$ cat config.mk
export PLATFORM = ihp-sg13g2
export DESIGN_NAME = chunked_adder
export DESIGN_NICKNAME = d
export VERILOG_FILES = /design/src/rtl/chunked_adder.sv
export SDC_FILE = /design/constraint.sdc
export NUM_CORES = 1
export LEC_CHECK = 0
export BUFFER_PORTS_ARGS = -buffer_cell sg13g2_buf_2
export CORE_ASPECT_RATIO = 1.2
export CORE_MARGIN = 25
export CORE_UTILIZATION = 30
export DETAILED_ROUTE_END_ITERATION = 7
export PLACE_DENSITY_LB_ADDON = 0.2
export REMOVE_ABC_BUFFERS = 1
export SYNTH_ARGS = -nofsm -noshare
export SYNTH_HDL_FRONTEND = slang
export SYNTH_SLANG_ARGS = --single-unit
$ cat constraint.sdc
create_clock -name clk -period 1.9 [get_ports clk]
set_clock_uncertainty 0.1 [all_clocks]
set_input_delay 0.57 -clock clk [delete_from_list [all_inputs] [get_ports clk]]
set_output_delay 0.57 -clock clk [all_outputs]
set_load 0.02 [all_outputs]
$ cat src/rtl/chunked_adder.sv
// ---------------------------------------------------------------------------
// chunked_adder
//   Multi-cycle adder: computes a + b + cin over WIDTH bits, CHUNK bits per
//   clock. A CHUNK-wide ripple adder is reused every cycle, and the carry is
//   held in a register between slices. The result appears NCHUNK cycles after
//   the edge that accepts start.
//
// Ports
//   clk    in   1      rising-edge clock
//   rst_n  in   1      asynchronous active-low reset
//   start  in   1      request a new addition (sampled only while busy == 0)
//   a      in   WIDTH  operand A, latched on the accept edge
//   b      in   WIDTH  operand B, latched on the accept edge
//   cin    in   1      carry-in, latched on the accept edge
//   busy   out  1      high while slices are being added
//   done   out  1      one-cycle pulse: sum/carry hold a new result
//   sum    out  WIDTH  registered (a + b + cin) mod 2^WIDTH
//   carry  out  1      registered carry-out of the MSB
// ---------------------------------------------------------------------------
module chunked_adder #(
    parameter int WIDTH = 16,
    parameter int CHUNK = 4
) (
    input  logic             clk,
    input  logic             rst_n,
    input  logic             start,
    input  logic [WIDTH-1:0] a,
    input  logic [WIDTH-1:0] b,
    input  logic             cin,
    output logic             busy,
    output logic             done,
    output logic [WIDTH-1:0] sum,
    output logic             carry
);

    localparam int NCHUNK = WIDTH / CHUNK;
    localparam int IDXW   = (NCHUNK > 1) ? $clog2(NCHUNK) : 1;
    localparam logic [IDXW-1:0] LAST_IDX = IDXW'(NCHUNK - 1);

    if (WIDTH < 1 || CHUNK < 1 || (WIDTH % CHUNK) != 0) begin : g_param_check
        $error("chunked_adder: WIDTH must be >= 1 and a multiple of CHUNK");
    end

    typedef enum logic [1:0] {
        IDLE = 2'd0,
        ADD  = 2'd1,
        DONE = 2'd2
    } state_t;

    state_t           state_q, state_d;
    logic [WIDTH-1:0] a_q, a_d;
    logic [WIDTH-1:0] b_q, b_d;
    logic             c_q, c_d;
    logic [IDXW-1:0]  idx_q, idx_d;
    logic [WIDTH-1:0] psum_q, psum_d;
    logic [WIDTH-1:0] sum_q, sum_d;
    logic             carry_q, carry_d;

    // Current slice operands and their CHUNK-bit ripple sum (carry in the MSB).
    logic [CHUNK-1:0] slice_a;
    logic [CHUNK-1:0] slice_b;
    logic [CHUNK:0]   slice_sum;

    always_comb begin
        state_d = state_q;
        a_d     = a_q;
        b_d     = b_q;
        c_d     = c_q;
        idx_d   = idx_q;
        psum_d  = psum_q;
        sum_d   = sum_q;
        carry_d = carry_q;

        slice_a   = CHUNK'(a_q >> (int'(idx_q) * CHUNK));
        slice_b   = CHUNK'(b_q >> (int'(idx_q) * CHUNK));
        slice_sum = {1'b0, slice_a} + {1'b0, slice_b} + {{CHUNK{1'b0}}, c_q};

        case (state_q)
            IDLE, DONE: begin
                // DONE accepts like IDLE so back-to-back requests see no bubble.
                if (start) begin
                    state_d = ADD;
                    a_d     = a;
                    b_d     = b;
                    c_d     = cin;
                    idx_d   = '0;
                end else begin
                    state_d = IDLE;
                end
            end
            ADD: begin
                psum_d[int'(idx_q)*CHUNK +: CHUNK] = slice_sum[CHUNK-1:0];
                c_d   = slice_sum[CHUNK];
                idx_d = idx_q + 1'b1;
                if (idx_q == LAST_IDX) begin
                    // Publish on the same edge that raises done; the outputs
                    // keep the previous result throughout ADD.
                    state_d = DONE;
                    sum_d   = psum_d;
                    carry_d = slice_sum[CHUNK];
                end
            end
            default: state_d = IDLE;
        endcase
    end

    always_ff @(posedge clk or negedge rst_n) begin
        if (!rst_n) begin
            state_q <= IDLE;
            a_q     <= '0;
            b_q     <= '0;
            c_q     <= 1'b0;
            idx_q   <= '0;
            psum_q  <= '0;
            sum_q   <= '0;
            carry_q <= 1'b0;
        end else begin
            state_q <= state_d;
            a_q     <= a_d;
            b_q     <= b_d;
            c_q     <= c_d;
            idx_q   <= idx_d;
            psum_q  <= psum_d;
            sum_q   <= sum_d;
            carry_q <= carry_d;
        end
    end

    assign busy  = (state_q == ADD);
    assign done  = (state_q == DONE);
    assign sum   = sum_q;
    assign carry = carry_q;

endmodule
==> results of run 1 <==
## worst register-to-register path, stage by stage (launching register included)
cell	delay [ns]
sg13g2_dfrbpq_1	0.18
sg13g2_buf_2	0.16
sg13g2_mux4_1	0.32
sg13g2_o21ai_1	0.24
sg13g2_a21oi_1	0.16
sg13g2_xnor2_1	0.20
sg13g2_mux2_1	0.14
## metal layers
metal,vias up,share of wire (%)
Metal1,1122,-
Metal4,0,0.57
Metal2,902,53
Metal5,-,0
Metal3,13,47
## cell type report
type / count / area, µm² / share of cell area, %
clock inverters: 14 / 76.2 / 1.09
inverters: 8 / 43.5 / 0.620
flip-flops and latches: 66 / 3230 / 46.1
repair buffers: 88 / 762 / 10.9
multi-input cells: 149 / 2160 / 30.7
clock buffers: 17 / 749 / 10.7
## cell families (layout without fill, tap and decap cells)
family / after synthesis / in the layout / synth area share, %
DFF: 66 / 66 / 58.0
muxes: 60 / 60 / 22.7
and+or+nand+nor: 49 / 49 / 7.74
AOI/OAI and AO/OA: 32 / 32 / 6.08
buffers and inverters: 19 / 127 / 3.35
xor gates and xnor gates: 8 / 8 / 2.08
## through the flow
stage	TNS (ns)	area (µm²)	hold slack, ns	utilization (%)
after global placement	0	6190	0.206	33.9
after floorplan	-11.56	5430	0.186	-
after detailed placement	0	6190	0.210	33.9
final	0	7020	0.213	38.5
after CTS	0	7020	0.217	38.5
after global routing	0	7020	0.224	38.5
## sequential cells by signal, indices dropped and copies added, names as in the netlist
register  count
a_q          16
b_q          16
sum          16
psum_q       12
idx_q         2
state_q       2
c_q           1
carry         1
## how the worst max path moves through the flow
| stage | end | slack [ns] | cells past startpoint |
|---|---|---|---|
| after floorplan | c_q$_DFFE_PN0P_ | -0.43 | 4 |
| after global placement | psum_q[11]$_DFFE_PN0P_ | 0.33 | 7 |
| after detailed placement | psum_q[11]$_DFFE_PN0P_ | 0.30 | 6 |
| after CTS | busy | 0.15 | 4 |
| after global routing | busy | 0.09 | 4 |
| final | busy | 0.20 | 4 |
## layout by cell type, fill, tap and decap left out, types with 6 or more instances in the layout
| cell type | n |
|---|---|
| sg13g2_mux4_1 | 9 |
| sg13g2_a21oi_1 | 10 |
| sg13g2_buf_16 | 16 |
| sg13g2_nand2_1 | 13 |
| sg13g2_a221oi_1 | 6 |
| sg13g2_buf_2 | 59 |
| sg13g2_inv_1 | 22 |
| sg13g2_mux2_1 | 51 |
| sg13g2_nor2_1 | 10 |
| sg13g2_o21ai_1 | 11 |
| sg13g2_xnor2_1 | 7 |
| sg13g2_dfrbpq_1 | 66 |
| sg13g2_buf_1 | 28 |
==> impl_results.html, run 1 <==
<table>
<tr><th>Metric</th><th>Value</th></tr>
<tr><th colspan="2">Run status</th></tr>
<tr><td>Result of the run</td><td>finished with violations</td></tr>
<tr><td>Failing checks</td><td>max-fanout violations</td></tr>
<tr><th colspan="2">Logic synthesis</th></tr>
<tr><td>Register bit total from synthesis</td><td>66</td></tr>
<tr><td>Share of Yosys cell area claimed by the top area cell type</td><td>58.0%</td></tr>
<tr><td>Yosys synthesis warning count</td><td>1</td></tr>
<tr><td>Most instantiated cells after synthesis</td><td>sg13g2_dfrbpq_1 (66), sg13g2_mux2_1 (51), sg13g2_nand2_1 (13)</td></tr>
<tr><td>Dominant cells by area after synthesis</td><td>sg13g2_dfrbpq_1 (58%), sg13g2_mux2_1 (17%), sg13g2_mux4_1 (6.2%)</td></tr>
<tr><td>Post-Syn Area per Cell</td><td>23.8 µm²</td></tr>
<tr><td>Library cell with the largest summed area after synthesis</td><td>sg13g2_dfrbpq_1</td></tr>
<tr><td>Commonest register cell after synthesis</td><td>sg13g2_dfrbpq_1</td></tr>
<tr><td>Number of distinct library cell variants in the gate-level netlist after synthesis</td><td>28</td></tr>
<tr><td>Cell count after synthesis</td><td>234</td></tr>
<tr><td>Register area share after synthesis</td><td>58.0%</td></tr>
<tr><td>Mapped cell area</td><td>0.00558 mm²</td></tr>
<tr><td>Count leader, synth</td><td>sg13g2_dfrbpq_1</td></tr>
<tr><th colspan="2">Global routing</th></tr>
<tr><td>Global-route layer with the greatest usage</td><td>Metal2</td></tr>
<tr><td>Global routing usage on Metal2</td><td>10.2%</td></tr>
<tr><td>Maximum number of pins on one net before global-route repair</td><td>17</td></tr>
<tr><td>Global Route Metal4 Usage</td><td>0%</td></tr>
<tr><td>Initial antenna violation count</td><td>0</td></tr>
<tr><td>GRT Total Usage</td><td>4.23%</td></tr>
<tr><td>Vias in the first global route</td><td>2,261</td></tr>
<tr><td>Metal3 global-route usage</td><td>7.10%</td></tr>
<tr><td>Global-route wire length before repair</td><td>16,000 µm</td></tr>
<tr><td>Overflow left after global routing</td><td>0</td></tr>
<tr><th colspan="2">Place</th></tr>
<tr><td>Detail Placement HPWL</td><td>8070 µm</td></tr>
<tr><td>I/O Buffers</td><td>54</td></tr>
<tr><td>Gpl congestion</td><td>0.503</td></tr>
<tr><td>Placement Setup Slack</td><td>0.298 ns</td></tr>
<tr><td>Number of placed instances, taps included</td><td>311</td></tr>
<tr><th colspan="2">Floorplanning</th></tr>
<tr><td>Top-level I/O count</td><td>55</td></tr>
<tr><td>Area enclosed by the die boundary</td><td>0.0348 mm²</td></tr>
<tr><td>Width of the chip</td><td>174 µm</td></tr>
<tr><td>Number of rows in the core area</td><td>39</td></tr>
<tr><td>Core area</td><td>0.0183 mm²</td></tr>
<tr><td>Tap cells</td><td>0</td></tr>
<tr><td>Die extent in y</td><td>199 µm</td></tr>
<tr><td>Effective utilization at floorplan</td><td>30.5%</td></tr>
<tr><th colspan="2">Setup path</th></tr>
<tr><td>Setup slack on the worst flop-to-flop path</td><td>0.29 ns</td></tr>
<tr><td>Highest net fanout along the worst path</td><td>7</td></tr>
<tr><td>Critical path origin</td><td>state_q[0]$_DFFE_PN0P_</td></tr>
<tr><td>Number of buffers and inverters on the critical path</td><td>3</td></tr>
<tr><td>Cell-by-cell listing of the critical path</td><td>nand2b_1, inv_1, buf_1, buf_2</td></tr>
<tr><td>Length in cells of the worst reg-to-reg path</td><td>6</td></tr>
<tr><td>Setup CP Type</td><td>reg2out</td></tr>
<tr><td>Crit Reg-Reg Endpoint</td><td>sum[14]$_DFFE_PN0P_</td></tr>
<tr><td>Required @ worst endpoint</td><td>1.23 ns</td></tr>
<tr><td>Highest cell delay on the worst timing path</td><td>0.19 ns</td></tr>
<tr><td>Worst endpoint data arrival time</td><td>1.03 ns</td></tr>
<tr><td>Family of cells with the greatest summed delay on the critical path</td><td>buffers and inverters</td></tr>
<tr><td>R2r startpoint</td><td>idx_q[0]$_DFFE_PN0P_</td></tr>
<tr><td>CP Capture Type</td><td>output port</td></tr>
<tr><td>Highest-delay cell along the critical path</td><td>sg13g2_dfrbpq_1</td></tr>
<tr><td>Type of element launching the critical path</td><td>flop</td></tr>
<tr><th colspan="2">STA</th></tr>
<tr><td>Final setup violation count</td><td>0</td></tr>
<tr><td>Max-fanout violation count</td><td>1</td></tr>
<tr><td>Rel. slew slack</td><td>78.8%</td></tr>
<tr><td>Unrepaired setup endpoints after global routing</td><td>no</td></tr>
<tr><td>Final Max Slew Viols</td><td>0</td></tr>
<tr><td>Achievable clock frequency</td><td>587 MHz</td></tr>
<tr><td>Final number of hold-violating endpoints</td><td>0</td></tr>
<tr><td>Ratio of final minimum period to clock period</td><td>89.7%</td></tr>
<tr><td>Minimum clock period after layout</td><td>1.70 ns</td></tr>
<tr><td>Post-route worst setup slack</td><td>0.195 ns</td></tr>
<tr><td>Slew of the pin with the lowest slew margin</td><td>0.532 ns</td></tr>
<tr><th colspan="2">CTS</th></tr>
<tr><td>Clock tree from TritonCTS</td><td>built</td></tr>
<tr><td>Sinks on Clock Net</td><td>66</td></tr>
<tr><td>Clock Tree Root</td><td>sg13g2_buf_8</td></tr>
<tr><td>Number of buffers inserted to repair setup after CTS</td><td>0</td></tr>
<tr><td>Clock latency at the later pin of the worst-skew pair</td><td>0.30 ns</td></tr>
<tr><td>Post-CTS Hold Buffers</td><td>0</td></tr>
<tr><td>Worst-path clk slew</td><td>0.03 ns</td></tr>
<tr><td>Resized cells post-CTS</td><td>0</td></tr>
<tr><td>Clock Path Buffers</td><td>2</td></tr>
<tr><td>Htree depth</td><td>4</td></tr>
<tr><td>Total CTS buffers</td><td>17</td></tr>
<tr><th colspan="2">Finish</th></tr>
<tr><td>Layout overhead on the synthesized area</td><td>25.9%</td></tr>
<tr><td>Fraction of final layout cells with drive strength greater than 1</td><td>22.8%</td></tr>
<tr><td>Ant. Diodes</td><td>0</td></tr>
<tr><td>Fill cell count</td><td>1,110</td></tr>
<tr><td>Net count of the finished layout</td><td>366</td></tr>
<tr><td>Non-filler cells in the finished layout</td><td>342</td></tr>
<tr><th colspan="2">Route</th></tr>
<tr><td>Number of iterations in the first detailed-routing pass</td><td>4</td></tr>
<tr><td>Detailed-routed wire length on Metal4</td><td>60 µm</td></tr>
<tr><td>Detail Route Metal3 WL</td><td>4870 µm</td></tr>
<tr><td>Post-detailed-route wirelength per cell</td><td>30.5 µm</td></tr>
<tr><td>Average via count per standard cell</td><td>5.96</td></tr>
<tr><td>Detailed-route via count</td><td>2,037</td></tr>
<tr><td>Total wirelength of the detailed-routed design</td><td>10,400 µm</td></tr>
<tr><td># DRC</td><td>0</td></tr>
<tr><td>Metal2 wire length</td><td>5520 µm</td></tr>
<tr><td>Antenna violation net count after detailed routing</td><td>0</td></tr>
<tr><td>Iter 0 DRT Violations</td><td>82</td></tr>
<tr><th colspan="2">Worst hold path</th></tr>
<tr><td>Worst min-delay path category</td><td>reg2reg</td></tr>
<tr><td>End point of the most critical hold path</td><td>sum[12]$_DFFE_PN0P_</td></tr>
<tr><td>Min-Delay Path Depth</td><td>1</td></tr>
<tr><td>Hold_sp</td><td>sum[12]$_DFFE_PN0P_</td></tr>
<tr><th colspan="2">Job</th></tr>
<tr><td>Number of max-cap violations</td><td>0</td></tr>
</table>
Power of run 1 is left out: the tool's default activity adds up to more than one toggle a clock period on the data nets, which glitch-free logic cannot reach.
==> run 2: changes to the inputs <==
==> constraint.sdc (replaced) <==
create_clock -name clk -period 1.9 [get_ports clk]
set_clock_uncertainty 0.1 [all_clocks]
set_input_delay 0.095 -clock clk [delete_from_list [all_inputs] [get_ports clk]]
set_output_delay 0.095 -clock clk [all_outputs]
set_load 0.02 [all_outputs]
==> impl_results.html, run 2 (same netlist as run 1, synthesis figures left out) <==
<table>
<tr><th>Metric</th><th>Value</th></tr>
<tr><th colspan="2">STA</th></tr>
<tr><td>Ratio of final minimum period to clock period</td><td>92.8% (+3.1 points)</td></tr>
<tr><td>Final setup violation count</td><td>0 (unchanged)</td></tr>
<tr><td>Slew of the pin with the lowest slew margin</td><td>0.335 ns (-0.197 ns)</td></tr>
<tr><td>Achievable clock frequency</td><td>567 MHz (-3.3%)</td></tr>
<tr><td>Minimum clock period after layout</td><td>1.76 ns (+0.0582 ns)</td></tr>
<tr><td>Setup Total Neg Slack</td><td>0 ns (unchanged)</td></tr>
<tr><td>Max-fanout violation count</td><td>1 (unchanged)</td></tr>
<tr><td>Rel. slew slack</td><td>86.7% (+7.9 points)</td></tr>
<tr><td>Final Max Slew Viols</td><td>0 (unchanged)</td></tr>
<tr><td>Final number of hold-violating endpoints</td><td>0 (unchanged)</td></tr>
<tr><td>Unrepaired setup endpoints after global routing</td><td>no</td></tr>
<tr><th colspan="2">Route</th></tr>
<tr><td>Number of iterations in the first detailed-routing pass</td><td>4 (unchanged)</td></tr>
<tr><td>Detailed-route via count</td><td>2,139 (+5.0%)</td></tr>
<tr><td># DRC</td><td>0 (unchanged)</td></tr>
<tr><td>Metal2 wire length</td><td>5640 µm (+2.3%)</td></tr>
<tr><td>Post-detailed-route wirelength per cell</td><td>28.1 µm (-7.9%)</td></tr>
<tr><td>Detail Route Metal3 WL</td><td>4750 µm (-2.5%)</td></tr>
<tr><td>Iter 0 DRT Violations</td><td>97 (+18%)</td></tr>
<tr><td>Detailed-routed wire length on Metal4</td><td>75 µm (+25%)</td></tr>
<tr><td>Antenna violation net count after detailed routing</td><td>0 (unchanged)</td></tr>
<tr><td>Average via count per standard cell</td><td>5.75 (-3.5%)</td></tr>
<tr><td>Total wirelength of the detailed-routed design</td><td>10,500 µm (+0.15%)</td></tr>
<tr><th colspan="2">CTS</th></tr>
<tr><td>Total CTS buffers</td><td>17 (unchanged)</td></tr>
<tr><td>Clock tree from TritonCTS</td><td>built</td></tr>
<tr><td>Worst-path clk slew</td><td>0.03 ns (about the same)</td></tr>
<tr><td>Clock Tree Root</td><td>sg13g2_buf_8</td></tr>
<tr><td>Clock Path Buffers</td><td>2 (unchanged)</td></tr>
<tr><td>Clock latency at the later pin of the worst-skew pair</td><td>0.29 ns (about the same)</td></tr>
<tr><td>Htree depth</td><td>4 (unchanged)</td></tr>
<tr><td>Resized cells post-CTS</td><td>0 (unchanged)</td></tr>
<tr><td>Sinks on Clock Net</td><td>66 (unchanged)</td></tr>
<tr><th colspan="2">Finish</th></tr>
<tr><td>Commonest non-fill, non-tap cells in the layout</td><td>sg13g2_dfrbpq_1 (66), sg13g2_buf_2 (56), sg13g2_mux2_1 (51)</td></tr>
<tr><td>Fill cell count</td><td>1,077 (-3.0%)</td></tr>
<tr><td>Most common library cell in the layout ignoring fill and taps</td><td>sg13g2_dfrbpq_1</td></tr>
<tr><td>Ant. Diodes</td><td>0 (unchanged)</td></tr>
<tr><td>Net count of the finished layout</td><td>396 (+8.2%)</td></tr>
<tr><td>Sequential cell area</td><td>0.00323 mm² (unchanged)</td></tr>
<tr><td>Fraction of final layout cells with drive strength greater than 1</td><td>20.4% (-2.4 points)</td></tr>
<tr><td>Layout overhead on the synthesized area</td><td>35.2%</td></tr>
<tr><td>Area taken by multi-input logic gates</td><td>0.00216 mm² (unchanged)</td></tr>
<tr><th colspan="2">Setup path</th></tr>
<tr><td>Worst endpoint data arrival time</td><td>1.81 ns (+0.78 ns)</td></tr>
<tr><td>Highest-delay cell along the critical path</td><td>sg13g2_mux4_1</td></tr>
<tr><td>Setup CP Type</td><td>reg2reg</td></tr>
<tr><td>CP Capture Type</td><td>flop</td></tr>
<tr><td>Highest net fanout along the worst path</td><td>8 (+1)</td></tr>
<tr><td>Type of element launching the critical path</td><td>flop</td></tr>
<tr><td>Cell-by-cell listing of the critical path</td><td>buf_2, mux4_1, a22oi_1, a21oi_1, nor3_2, a221oi_1</td></tr>
<tr><td>Highest cell delay on the worst timing path</td><td>0.35 ns (+0.16 ns)</td></tr>
<tr><td>Required @ worst endpoint</td><td>1.95 ns (+0.72 ns)</td></tr>
<tr><th colspan="2">Floorplanning</th></tr>
<tr><td>Core area</td><td>0.0183 mm² (unchanged)</td></tr>
<tr><td>Area enclosed by the die boundary</td><td>0.0348 mm² (unchanged)</td></tr>
<tr><td>Die extent in y</td><td>199 µm (unchanged)</td></tr>
<tr><td>Effective utilization at floorplan</td><td>30.5% (unchanged)</td></tr>
<tr><td>Number of rows in the core area</td><td>39 (unchanged)</td></tr>
<tr><td>Top-level I/O count</td><td>55 (unchanged)</td></tr>
<tr><td>Width of the chip</td><td>174 µm (unchanged)</td></tr>
<tr><td>Tap cells</td><td>0 (unchanged)</td></tr>
<tr><th colspan="2">Run status</th></tr>
<tr><td>Failing checks</td><td>max-fanout violations</td></tr>
<tr><td>Result of the run</td><td>finished with violations</td></tr>
<tr><th colspan="2">Place</th></tr>
<tr><td>Detail Placement HPWL</td><td>8050 µm (-0.15%)</td></tr>
<tr><td>Gpl congestion</td><td>0.513 (+2.0%)</td></tr>
<tr><td>I/O Buffers</td><td>54 (unchanged)</td></tr>
<tr><th colspan="2">Global routing</th></tr>
<tr><td>GRT Total Usage</td><td>4.18% (-0.053 points)</td></tr>
<tr><td>Initial antenna violation count</td><td>0 (unchanged)</td></tr>
<tr><td>Global-route wire length before repair</td><td>15,900 µm (-0.81%)</td></tr>
<tr><td>Vias in the first global route</td><td>2,383 (+5.4%)</td></tr>
<tr><td>Overflow left after global routing</td><td>0 (unchanged)</td></tr>
<tr><td>Maximum number of pins on one net before global-route repair</td><td>17 (unchanged)</td></tr>
<tr><th colspan="2">Job</th></tr>
<tr><td>Number of max-cap violations</td><td>0 (unchanged)</td></tr>
<tr><th colspan="2">Worst hold path</th></tr>
<tr><td>Worst min-delay path category</td><td>in2reg</td></tr>
</table>
-- run 2: changes by cell type in the layout (fill, tap and decap cells not counted), sizes merged --
cell,before,now
buf,105,101
dlygate4sd3,0,34
-- run 2: final timing paths --
path                                       from                     end  slack, ns  depth (start not counted)
hold reg to reg             sum[12]$_DFFE_PN0P_     sum[12]$_DFFE_PN0P_       0.21                          1
max in group asynchronous                 rst_n      b_q[3]$_DFFE_PN0P_       0.87                          4
hold / removal                            start  state_q[0]$_DFFE_PN0P_       0.03                          3
setup / recovery           idx_q[0]$_DFFE_PN0P_   psum_q[3]$_DFFE_PN0P_       0.14                          6
min in group asynchronous                 rst_n  psum_q[11]$_DFFE_PN0P_       0.29                          2
setup reg to reg           idx_q[0]$_DFFE_PN0P_   psum_q[3]$_DFFE_PN0P_       0.14                          6
-- run 2: critical path, delay by kind of cell (launching register included) --
family	cells	cell delay [ns]
buffers and inverters	1	0.24
AO/OA/AOI/OAI	3	0.37
multiplexers	1	0.35
flip-flops	1	0.33
AND/OR/NAND/NOR	1	0.23
-- run 2: final cells by class --
class | count | share of cell area (%)
sequential | 66 | 42.9
multi-input combinational | 149 | 28.6
timing repair buffer | 118 | 17.0
clock buffer | 17 | 9.94
clock inverter | 14 | 1.01
inverter | 8 | 0.578
-- run 2: layer usage --
layer | vias to the layer above | part of all wire [%] | global-route usage (%)
Metal3 | 10 | 45 | 6.98
Metal5 | - | 0 | 0
Metal2 | 947 | 54 | 10.1
Metal4 | 0 | 0.72 | 0
Metal1 | 1182 | - | -
-- run 2: per-stage QoR --
step	std cells	utilization, %	area, µm²	worst slack [ns]	hold WS [ns]
3_5_place_dp	307	33.7	6160	0.152	0.160
5_1_grt	372	41.3	7540	0.0116	0.0300
4_1_cts	372	41.3	7540	0.143	0.0235
3_3_place_gp	307	33.7	6160	0.200	0.158
6_report	372	41.3	7540	0.137	0.0283
2_1_floorplan	223	-	5430	-0.0399	0.0906
-- run 2: what timing repair did --
item / in CTS / in global routing
hold buffers: 34 / 0
hold endpoints to repair: 35 / 0
setup buffers: 0 / 0
Power of run 2 is left out for the same reason.
==> run 3: changes to the inputs <==
==> constraint.sdc (replaced) <==
create_clock -name clk -period 2.1 [get_ports clk]
set_clock_uncertainty 0.1 [all_clocks]
set_input_delay 0.105 -clock clk [delete_from_list [all_inputs] [get_ports clk]]
set_output_delay 0.105 -clock clk [all_outputs]
set_load 0.02 [all_outputs]
==> impl_results.html, run 3 (same netlist as run 1, synthesis figures left out) <==
<table>
<tr><th>Metric</th><th>Value</th></tr>
<tr><th colspan="2">Run status</th></tr>
<tr><td>Result of the run</td><td>finished with violations</td></tr>
<tr><td>Failing checks</td><td>max-fanout violations</td></tr>
<tr><th colspan="2">Place</th></tr>
<tr><td>Placement Setup Slack</td><td>0.259 ns (+0.107 ns)</td></tr>
<tr><td>I/O Buffers</td><td>54 (unchanged)</td></tr>
<tr><td>Detail Placement HPWL</td><td>8080 µm (+0.38%)</td></tr>
<tr><td>Gpl congestion</td><td>0.512 (-0.31%)</td></tr>
<tr><th colspan="2">STA</th></tr>
<tr><td>Slew of the pin with the lowest slew margin</td><td>0.525 ns (+0.190 ns)</td></tr>
<tr><td>Unrepaired setup endpoints after global routing</td><td>no</td></tr>
<tr><td>Setup Total Neg Slack</td><td>0 ns (unchanged)</td></tr>
<tr><td>Final number of hold-violating endpoints</td><td>0 (unchanged)</td></tr>
<tr><td>Post-route worst setup slack</td><td>0.240 ns (+0.103 ns)</td></tr>
<tr><td>Ratio of final minimum period to clock period</td><td>88.6% (-4.2 points)</td></tr>
<tr><td>Final setup violation count</td><td>0 (unchanged)</td></tr>
<tr><td>Achievable clock frequency</td><td>538 MHz (-5.2%)</td></tr>
<tr><td>Max-fanout violation count</td><td>1 (unchanged)</td></tr>
<tr><td>Minimum clock period after layout</td><td>1.86 ns (+0.0973 ns)</td></tr>
<tr><td>Rel. slew slack</td><td>79.1% (-7.6 points)</td></tr>
<tr><td>Final Max Slew Viols</td><td>0 (unchanged)</td></tr>
<tr><th colspan="2">Floorplanning</th></tr>
<tr><td>Number of rows in the core area</td><td>39 (unchanged)</td></tr>
<tr><td>Tap cells</td><td>0 (unchanged)</td></tr>
<tr><td>Effective utilization at floorplan</td><td>30.5% (unchanged)</td></tr>
<tr><td>Width of the chip</td><td>174 µm (unchanged)</td></tr>
<tr><td>Area enclosed by the die boundary</td><td>0.0348 mm² (unchanged)</td></tr>
<tr><td>Core area</td><td>0.0183 mm² (unchanged)</td></tr>
<tr><td>Die extent in y</td><td>199 µm (unchanged)</td></tr>
<tr><td>Top-level I/O count</td><td>55 (unchanged)</td></tr>
<tr><th colspan="2">Setup path</th></tr>
<tr><td>Highest net fanout along the worst path</td><td>7 (-1)</td></tr>
<tr><td>Length in cells of the worst reg-to-reg path</td><td>6 (unchanged)</td></tr>
<tr><td>Setup slack on the worst flop-to-flop path</td><td>0.24 ns (+0.10 ns)</td></tr>
<tr><td>Highest-delay cell along the critical path</td><td>sg13g2_mux4_1</td></tr>
<tr><td>Worst endpoint data arrival time</td><td>1.90 ns (+0.09 ns)</td></tr>
<tr><td>Number of gates on the worst path with buffers counted</td><td>6 (unchanged)</td></tr>
<tr><td>Type of element launching the critical path</td><td>flop</td></tr>
<tr><td>Cell-by-cell listing of the critical path</td><td>buf_1, mux4_1, a22oi_1, a21oi_1, a21o_1, a221oi_1</td></tr>
<tr><td>Number of buffers and inverters on the critical path</td><td>1 (unchanged)</td></tr>
<tr><td>Highest cell delay on the worst timing path</td><td>0.38 ns (+0.03 ns)</td></tr>
<tr><td>Critical Path End</td><td>psum_q[7]$_DFFE_PN0P_</td></tr>
<tr><td>R2r startpoint</td><td>idx_q[0]$_DFFE_PN0P_</td></tr>
<tr><td>Crit Reg-Reg Endpoint</td><td>psum_q[7]$_DFFE_PN0P_</td></tr>
<tr><td>Family of cells with the greatest summed delay on the critical path</td><td>compound AO/OA/AOI/OAI gates</td></tr>
<tr><td>Setup CP Type</td><td>reg2reg</td></tr>
<tr><td>Critical path origin</td><td>idx_q[0]$_DFFE_PN0P_</td></tr>
<tr><td>Required @ worst endpoint</td><td>2.14 ns (+0.19 ns)</td></tr>
<tr><td>CP Capture Type</td><td>flop</td></tr>
<tr><th colspan="2">Route</th></tr>
<tr><td>Number of iterations in the first detailed-routing pass</td><td>4 (unchanged)</td></tr>
<tr><td>Post-detailed-route wirelength per cell</td><td>29.1 µm (+3.3%)</td></tr>
<tr><td>Antenna violation net count after detailed routing</td><td>0 (unchanged)</td></tr>
<tr><td>Iter 0 DRT Violations</td><td>98 (+1.0%)</td></tr>
<tr><td>Average via count per standard cell</td><td>5.70 (-0.91%)</td></tr>
<tr><td>Detailed-route via count</td><td>2,091 (-2.2%)</td></tr>
<tr><td># DRC</td><td>0 (unchanged)</td></tr>
<tr><td>Total wirelength of the detailed-routed design</td><td>10,700 µm (+1.9%)</td></tr>
<tr><th colspan="2">CTS</th></tr>
<tr><td>Number of buffers inserted to repair setup after CTS</td><td>0 (unchanged)</td></tr>
<tr><td>Clock Tree Root</td><td>sg13g2_buf_8</td></tr>
<tr><td>Clock latency at the later pin of the worst-skew pair</td><td>0.29 ns (about the same)</td></tr>
<tr><td>Htree depth</td><td>4 (unchanged)</td></tr>
<tr><td>Clock Path Buffers</td><td>2 (unchanged)</td></tr>
<tr><td>Worst-path clk slew</td><td>0.03 ns (about the same)</td></tr>
<tr><td>Resized cells post-CTS</td><td>0 (unchanged)</td></tr>
<tr><td>Total CTS buffers</td><td>17 (unchanged)</td></tr>
<tr><td>Sinks on Clock Net</td><td>66 (unchanged)</td></tr>
<tr><td>Post-CTS Hold Buffers</td><td>34 (unchanged)</td></tr>
<tr><td>Clock tree from TritonCTS</td><td>built</td></tr>
<tr><th colspan="2">Finish</th></tr>
<tr><td>Fill cell count</td><td>1,102 (+2.3%)</td></tr>
<tr><td>Net count of the finished layout</td><td>391 (-1.3%)</td></tr>
<tr><td>Ant. Diodes</td><td>0 (unchanged)</td></tr>
<tr><td>Layout overhead on the synthesized area</td><td>34.3%</td></tr>
<tr><td>Commonest non-fill, non-tap cells in the layout</td><td>sg13g2_dfrbpq_1 (66), sg13g2_buf_2 (55), sg13g2_mux2_1 (51)</td></tr>
<tr><td>Fraction of final layout cells with drive strength greater than 1</td><td>19.9% (-0.54 points)</td></tr>
<tr><td>Most common library cell in the layout ignoring fill and taps</td><td>sg13g2_dfrbpq_1</td></tr>
<tr><th colspan="2">Global routing</th></tr>
<tr><td>Initial antenna violation count</td><td>0 (unchanged)</td></tr>
<tr><td>Vias in the first global route</td><td>2,383 (unchanged)</td></tr>
<tr><td>GRT Total Usage</td><td>4.38% (+0.19 points)</td></tr>
<tr><td>Maximum number of pins on one net before global-route repair</td><td>17 (unchanged)</td></tr>
<tr><td>Global-route wire length before repair</td><td>16,600 µm (+4.7%)</td></tr>
<tr><td>Overflow left after global routing</td><td>0 (unchanged)</td></tr>
<tr><th colspan="2">Worst hold path</th></tr>
<tr><td>Worst min-delay path category</td><td>in2reg</td></tr>
<tr><td>Min-Delay Path Depth</td><td>3 (unchanged)</td></tr>
<tr><td>Hold_sp</td><td>start</td></tr>
<tr><th colspan="2">Job</th></tr>
<tr><td>Number of max-cap violations</td><td>0 (unchanged)</td></tr>
</table>
## run 3: changes by cell type in the layout (fill, tap and decap cells not counted), sizes merged
cell | previous run | this run
buf | 101 | 96
## run 3: final cells by class
class	count	area [µm²]	area share [%]
flip-flops and latches	66	3230	43.2
multi-input cells	149	2160	28.8
repair buffers	113	1230	16.4
clock buffers	17	749	10.0
clock inverters	14	76.2	1.02
inverters	8	43.5	0.582
## run 3: worst reg2reg max path, stage delays in order, from the launching register on
cell and delay (ns):
sg13g2_dfrbpq_1 0.33, sg13g2_buf_1 0.30, sg13g2_mux4_1 0.38, sg13g2_a22oi_1 0.15, sg13g2_a21oi_1 0.13, sg13g2_a21o_1 0.16
sg13g2_a221oi_1 0.16
## run 3: worst min path at each step
stage	end	slack, ns
floorplan	a_q[0]$_DFFE_PN0P_	0.10
global placement	a_q[10]$_DFFE_PN0P_	0.17
detailed placement	a_q[10]$_DFFE_PN0P_	0.17
CTS	state_q[0]$_DFFE_PN0P_	0.02
global route	state_q[0]$_DFFE_PN0P_	0.03
finish	state_q[0]$_DFFE_PN0P_	0.03
## run 3: through the flow
step	utilization (%)	hold WS, ns	std cells	cell area, µm²
floorplan	-	0.101	223	5430
global placement	33.4	0.170	302	6110
detailed placement	33.4	0.173	302	6110
CTS	41.0	0.0194	367	7490
global route	41.0	0.0277	367	7490
finish	41.0	0.0298	367	7490
## run 3: metal layers
metal / GRT usage [%] / wire [µm] / part of all wire, % / vias up
Metal5: 0 / 0 / 0 / -
Metal4: 0 / 75 / 0.70 / 0
Metal3: 7.02 / 4730 / 44 / 13
Metal2: 10.9 / 5860 / 55 / 910
Metal1: - / - / - / 1168
Power of run 3 is left out for the same reason.
